### config.mk
export PLATFORM = asap7
export DESIGN_NAME = data_cache
export DESIGN_NICKNAME = d
export VERILOG_FILES = /design/src/rtl/data_cache.sv
export SDC_FILE = /design/constraint.sdc
export NUM_CORES = 2
export LEC_CHECK = 0
export BUFFER_PORTS_ARGS = -buffer_cell BUFx2_ASAP7_75t_R
export CAP_MARGIN = 10
export CORE_MARGIN = 1
export CORE_UTILIZATION = 55
export CORNER = BC
export CTS_CLUSTER_SIZE = 10
export DETAILED_ROUTE_END_ITERATION = 10
export PLACE_DENSITY = 0.71
export SYNTH_ARGS = -nofsm -noshare
export SYNTH_HDL_FRONTEND = slang
export SYNTH_SLANG_ARGS = --single-unit
### constraint.sdc
# times in ps, capacitances in fF
create_clock -name clk -period 450 [get_ports clk]
set_clock_uncertainty 10 [all_clocks]
set_input_delay 0 -clock clk [delete_from_list [all_inputs] [get_ports clk]]
set_output_delay 0 -clock clk [all_outputs]
set_load 3 [all_outputs]
### src/rtl/data_cache.sv
// Direct-mapped, write-through, no-write-allocate data cache.
// Read hits return in the same cycle; misses refill a whole line word by word.
module data_cache #(
  parameter int SETS  = 16,
  parameter int WORDS = 4
) (
  input  logic        clk,
  input  logic        rst_n,
  input  logic        cpu_req_i,
  input  logic        cpu_we_i,
  input  logic [31:0] cpu_addr_i,
  input  logic [31:0] cpu_wdata_i,
  input  logic [3:0]  cpu_wstrb_i,
  output logic [31:0] cpu_rdata_o,
  output logic        cpu_stall_o,
  output logic        mem_req_o,
  output logic        mem_we_o,
  output logic [31:0] mem_addr_o,
  output logic [31:0] mem_wdata_o,
  output logic [3:0]  mem_wstrb_o,
  input  logic        mem_ack_i,
  input  logic [31:0] mem_rdata_i
);

  localparam int WORD_W = $clog2(WORDS);
  localparam int IDX_W  = $clog2(SETS);
  localparam int TAG_W  = 32 - 2 - WORD_W - IDX_W;

  typedef enum logic [1:0] {IDLE, REFILL, WRITE} state_t;

  state_t              state, state_nxt;
  logic [WORD_W-1:0]   cnt;
  logic [SETS-1:0]     valid_q;
  logic [TAG_W-1:0]    tag_mem  [SETS];
  logic [31:0]         data_mem [SETS][WORDS];

  logic [WORD_W-1:0]   word_sel;
  logic [IDX_W-1:0]    idx;
  logic [TAG_W-1:0]    tag;
  logic                hit;
  logic                refill_ack;
  logic                refill_last;
  logic                unused_addr_bits;

  assign word_sel         = cpu_addr_i[2 +: WORD_W];
  assign idx              = cpu_addr_i[2+WORD_W +: IDX_W];
  assign tag              = cpu_addr_i[31 -: TAG_W];
  assign unused_addr_bits = ^cpu_addr_i[1:0];

  assign hit         = valid_q[idx] && (tag_mem[idx] == tag);
  assign refill_ack  = (state == REFILL) && mem_ack_i;
  assign refill_last = refill_ack && (cnt == WORD_W'(WORDS - 1));

  // Undefined unless a read hit is present; the pipeline ignores it otherwise.
  assign cpu_rdata_o = data_mem[idx][word_sel];

  always_comb begin
    // NOTE: every output gets a default before the case so no path infers a latch.
    state_nxt   = state;
    cpu_stall_o = 1'b0;
    mem_req_o   = 1'b0;
    mem_we_o    = 1'b0;
    mem_addr_o  = {cpu_addr_i[31:2], 2'b00};
    mem_wdata_o = cpu_wdata_i;
    mem_wstrb_o = cpu_wstrb_i;
    unique case (state)
      IDLE: begin
        if (cpu_req_i && cpu_we_i) begin
          cpu_stall_o = 1'b1;
          state_nxt   = WRITE;
        end else if (cpu_req_i && !hit) begin
          cpu_stall_o = 1'b1;
          state_nxt   = REFILL;
        end
      end
      REFILL: begin
        cpu_stall_o = 1'b1;
        mem_req_o   = 1'b1;
        mem_addr_o  = {tag, idx, cnt, 2'b00};
        mem_wstrb_o = 4'b1111;
        if (refill_last) state_nxt = IDLE;
      end
      WRITE: begin
        mem_req_o   = 1'b1;
        mem_we_o    = 1'b1;
        // Release the pipeline in the ack cycle so the next access starts right away.
        cpu_stall_o = !mem_ack_i;
        if (mem_ack_i) state_nxt = IDLE;
      end
      default: state_nxt = IDLE;
    endcase
  end

  // NOTE: sequential state uses non-blocking assignments so every register sees pre-edge values.
  always_ff @(posedge clk or negedge rst_n) begin
    if (!rst_n) begin
      state   <= IDLE;
      cnt     <= '0;
      valid_q <= '0;
    end else begin
      state <= state_nxt;
      if (state == IDLE) begin
        cnt <= '0;
        // Invalidate the victim up front so a half-filled line can never hit.
        if (cpu_req_i && !cpu_we_i && !hit) valid_q[idx] <= 1'b0;
      end else if (refill_ack) begin
        cnt <= cnt + 1'b1;
        if (refill_last) valid_q[idx] <= 1'b1;
      end
    end
  end

  // NOTE: tag and data arrays are not reset; the valid bits alone make stale contents harmless.
  always_ff @(posedge clk) begin
    if (refill_ack) begin
      data_mem[idx][cnt] <= mem_rdata_i;
      if (refill_last) tag_mem[idx] <= tag;
    end
    if ((state == WRITE) && mem_ack_i && hit) begin
      for (int b = 0; b < 4; b++) begin
        if (cpu_wstrb_i[b]) data_mem[idx][word_sel][8*b +: 8] <= cpu_wdata_i[8*b +: 8];
      end
    end
  end

endmodule

==> flow_summary.yaml <==
outcome:
  outcome: "finished, violations left"
  violations: "slew limit, setup timing"
logic_synthesis:
  synth_cell_types: 42
  seq_area_frac_synth_pct: 36.07
  synth_area_sq_mm: 0.001987
  synthCells: 15080
  ys_warn_count: 1
  ys_seq_elements: 2452
  syn_avg_cell_area_sq_um: 0.1318
worst_setup_path:
  critPathKind: "in -> out"
  worstSetupStartpointType: "input pin"
  r2r-end: "data_mem[8][39]$_DFFE_PP_"
  worstPathRequired_ps: 440
  worst_ep_arrival_time_ps: 498
  critPathSlowestCell: "OA211x2"
  path_cells: "BUFx2 -> BUFx8 -> BUFx12f -> BUFx6f -> BUFx6f -> OA211x2 -> OR3x1 -> AND3x1 -> OR3x1 -> OA21x2 -> AO21x1 -> BUFx2"
  cp-end-kind: "primary output"
  crit_path_max_incr_delay_ps: 71
  ff2ff_path_depth: 15
  r2r_slack_ps: 4
  rr_startpoint: "tag_mem[5][7]$_DFFE_PP_"
  crit_fanout: 98
power_and_ir_drop:
  ir_worst_vdd_v: 0.006797
  leakage_nw: 1531
  powerDensity_mw_per_mm2: 12920
final_layout:
  diodes: 0
  final_cell_mix: "2432 x DFFHQNx1, 2073 x OAI21x1, 2056 x AOI22x1"
  syn_to_final_growth_pct: 7.813
  num-nets-final: 15450
  fillCellCount: 16880
  layout_commonest_cell: "DFFHQNx1"
  drive_gt1_share_pct: 27.21
global_routing:
  grt_pass1_wl_mm: 82.07
  grt.overflow.total: 0
  grt_max_degree: 177
  grt_pass1_vias: 132700
  grt_usage_pct: 17.21
timing:
  slew_headroom_pct: -13.18
  setup_tns_ps: -992.6
  worst_slack_ps: -58.15
  rsz0062_at_grt: "true"
  finalMaxSlewViolations: 89
  hold_viol: 0
  tightest_slew_ps: 362.2
  setup-violations-final: 32
  timing.final.crit_share_pct: 112.9
  max_freq_mhz: 1968
  min_period_ps: 508.2
routing:
  drc: 0
  ant_nets: 0
  first_iter_violations: 3729
  wl_per_cell_microns: 3.606
  firstDrtPassIters: 6
  wl_mm: 57.84
  via_per_inst: 9.494
  vias: 152300
placement:
  routabilityCongestion: 0.6171
  port_buffers: 203
  pre_cts_slack_ps: -44.49
  dp.final_hpwl_mm: 37.35
floorplanning:
  num_io_pins: 208
  die_area_sq_mm: 0.003857
  die_w_microns: 62.11
  die_y_microns: 62.11
  floorplan.initialDensity_pct: 55.21
  core_sq_mm: 0.003599
  rows: 222
clock_network:
  insertion_delay_ps: 112
  cts_buffers: 283
  clock-root-buffer: "BUFx16f"
  cts_sinks: 2452
  path_clk_slew_ps: 9
  htreeDepth: 5
  cts_tree: "done"
  clockBufferDepth: 4
hold_path:
  min_to: "data_mem[1][47]$_DFFE_PP_"
  min_delay_path_depth: 10
  worstHoldStart: "cpu_wdata_i[15]"
  hold_class: "in -> reg"
run:
  maxCapViolations: 0
==> cells in the mapped netlist <==
| library cell | count | area (sq um) |
|---|---|---|
| AND2x2 | 460 | 40.24 |
| AND3x1 | 299 | 26.16 |
| AND4x1 | 8 | 0.8165 |
| AND5x1 | 12 | 1.400 |
| AO21x1 | 579 | 50.65 |
| AO221x1 | 3 | 0.4374 |
| AO222x2 | 1 | 0.1750 |
| AO22x1 | 5 | 0.6561 |
| AO32x1 | 4 | 0.4666 |
| AOI21x1 | 2 | 0.2333 |
| AOI22x1 | 2056 | 299.8 |
| BUFx12f | 5 | 1.312 |
| BUFx2 | 1285 | 93.68 |
| BUFx3 | 402 | 35.17 |
| BUFx4 | 10 | 1.021 |
| BUFx4f | 97 | 11.31 |
| BUFx5 | 3 | 0.3499 |
| BUFx6f | 143 | 20.85 |
| DFFASRHQNx1 | 20 | 7.582 |
| DFFHQNx1 | 2432 | 709.2 |
| INVx1 | 1255 | 54.89 |
| INVx2 | 1 | 0.05832 |
| NAND2x1 | 1202 | 105.2 |
| NAND2x2 | 128 | 18.66 |
| NAND3x1 | 5 | 0.8019 |
| NOR2x1 | 294 | 25.72 |
| NOR2x2 | 19 | 2.770 |
| NOR3x1 | 3 | 0.4811 |
| OA211x2 | 1163 | 135.7 |
| OA21x2 | 70 | 7.144 |
| OA22x2 | 2 | 0.2916 |
| OA31x2 | 2 | 0.4374 |
| OA33x2 | 8 | 1.166 |
| OAI21x1 | 2073 | 241.8 |
| OR2x2 | 71 | 6.211 |
| OR3x1 | 918 | 80.31 |
| OR4x1 | 22 | 2.245 |
| OR5x1 | 2 | 0.2333 |
| TIEHIx1 | 1 | 0.04374 |
| TIELOx1 | 1 | 0.04374 |
| XNOR2x2 | 9 | 1.443 |
| XOR2x2 | 1 | 0.1604 |
==> per-stage QoR <==
stage / area [sq um] / cells / total power [mW] / hold slack [ps] / utilization, %
after floorplan: 1988 / 15100 / 14.97 / -26.90 / -
after global routing: 2142 / 16040 / 28.12 / 2.903 / 59.52
after global placement: 1935 / 14790 / 15.42 / 0.1814 / 53.77
after detailed placement: 1935 / 14790 / 15.50 / 0.2430 / 53.77
after CTS: 2128 / 15950 / 27.53 / 0.3113 / 59.12
final: 2142 / 16040 / 27.67 / 10.28 / 59.52
==> cell type report <==
class	count	area, sq um	share of cell area [%]
multi-input combinational	9421	1052	49.12
sequential	2452	716.8	33.46
timing repair buffer	1905	166.5	7.773
clock buffer	297	122.8	5.731
inverter	1256	55.16	2.574
tap	668	19.48	0.9092
clock inverter	22	8.398	0.3920
tie	22	0.9623	0.04492
==> sequential cells by signal, indices dropped and copies added (netlist names) <==
name      count
cnt           2
data_mem   2048
state         2
tag_mem     384
valid_q      16
==> cells by family after synthesis <==
kind of cell / after synthesis / share of synthesized area [%]
xor+xnor: 10 / 0.08071
compound gates: 5968 / 37.18
other cells: 2 / 0.004402
simple gates: 3443 / 15.66
buf+inv: 3201 / 11.00
flops: 2452 / 36.07
==> timing repair <==
item                                    4_1_cts  5_1_grt
gates cloned                                  0       15
endpoints found under the hold margin      2472        0
setup buffers                                 0       72
resized for setup                             0       80
pin swaps                                     2      102
hold buffers                                840        0
endpoints found under the setup margin       10      737
==> how the worst max path moves through the flow <==
| stage | start | end |
|---|---|---|
| final | cpu_addr_i[4] | cpu_rdata_o[2] |
| after global routing | cpu_addr_i[5] | cpu_rdata_o[16] |
| after CTS | tag_mem[5][7]$_DFFE_PP_ | cpu_stall_o |
| after detailed placement | cpu_addr_i[5] | data_mem[7][109]$_DFFE_PP_ |
| after global placement | cpu_addr_i[5] | data_mem[7][109]$_DFFE_PP_ |
| after floorplan | cpu_addr_i[4] | data_mem[10][87]$_DFFE_PP_ |
==> routing by layer <==
metal / vias to the layer above / track usage (%) / wire length (microns) / part of all wire, %
M6: 4 / 0 / 15 / 0.026
M4: 1464 / 4.946 / 8792 / 15
M2: 84570 / 37.70 / 17720 / 31
M1: 53130 / - / - / -
M5: 26 / 3.756 / 2010 / 3.5
M3: 13120 / 37.07 / 29290 / 51
M7: - / 0.03001 / 13 / 0.022
==> power by group <==
group	switching [mW]	total, mW	internal (mW)
Combinational	1.90	3.94	2.04
Sequential	1.05	11.6	10.6
Clock	3.78	12.1	8.32
Total	6.73	27.7	20.9
==> critical path: cells and delay by family <==
kind                   cells  cell delay [ps]
and+or+nand+nor            3               60
buffers and inverters      6              156
AOI/OAI and AO/OA          3              113
Power figures use the tool's default switching activity.
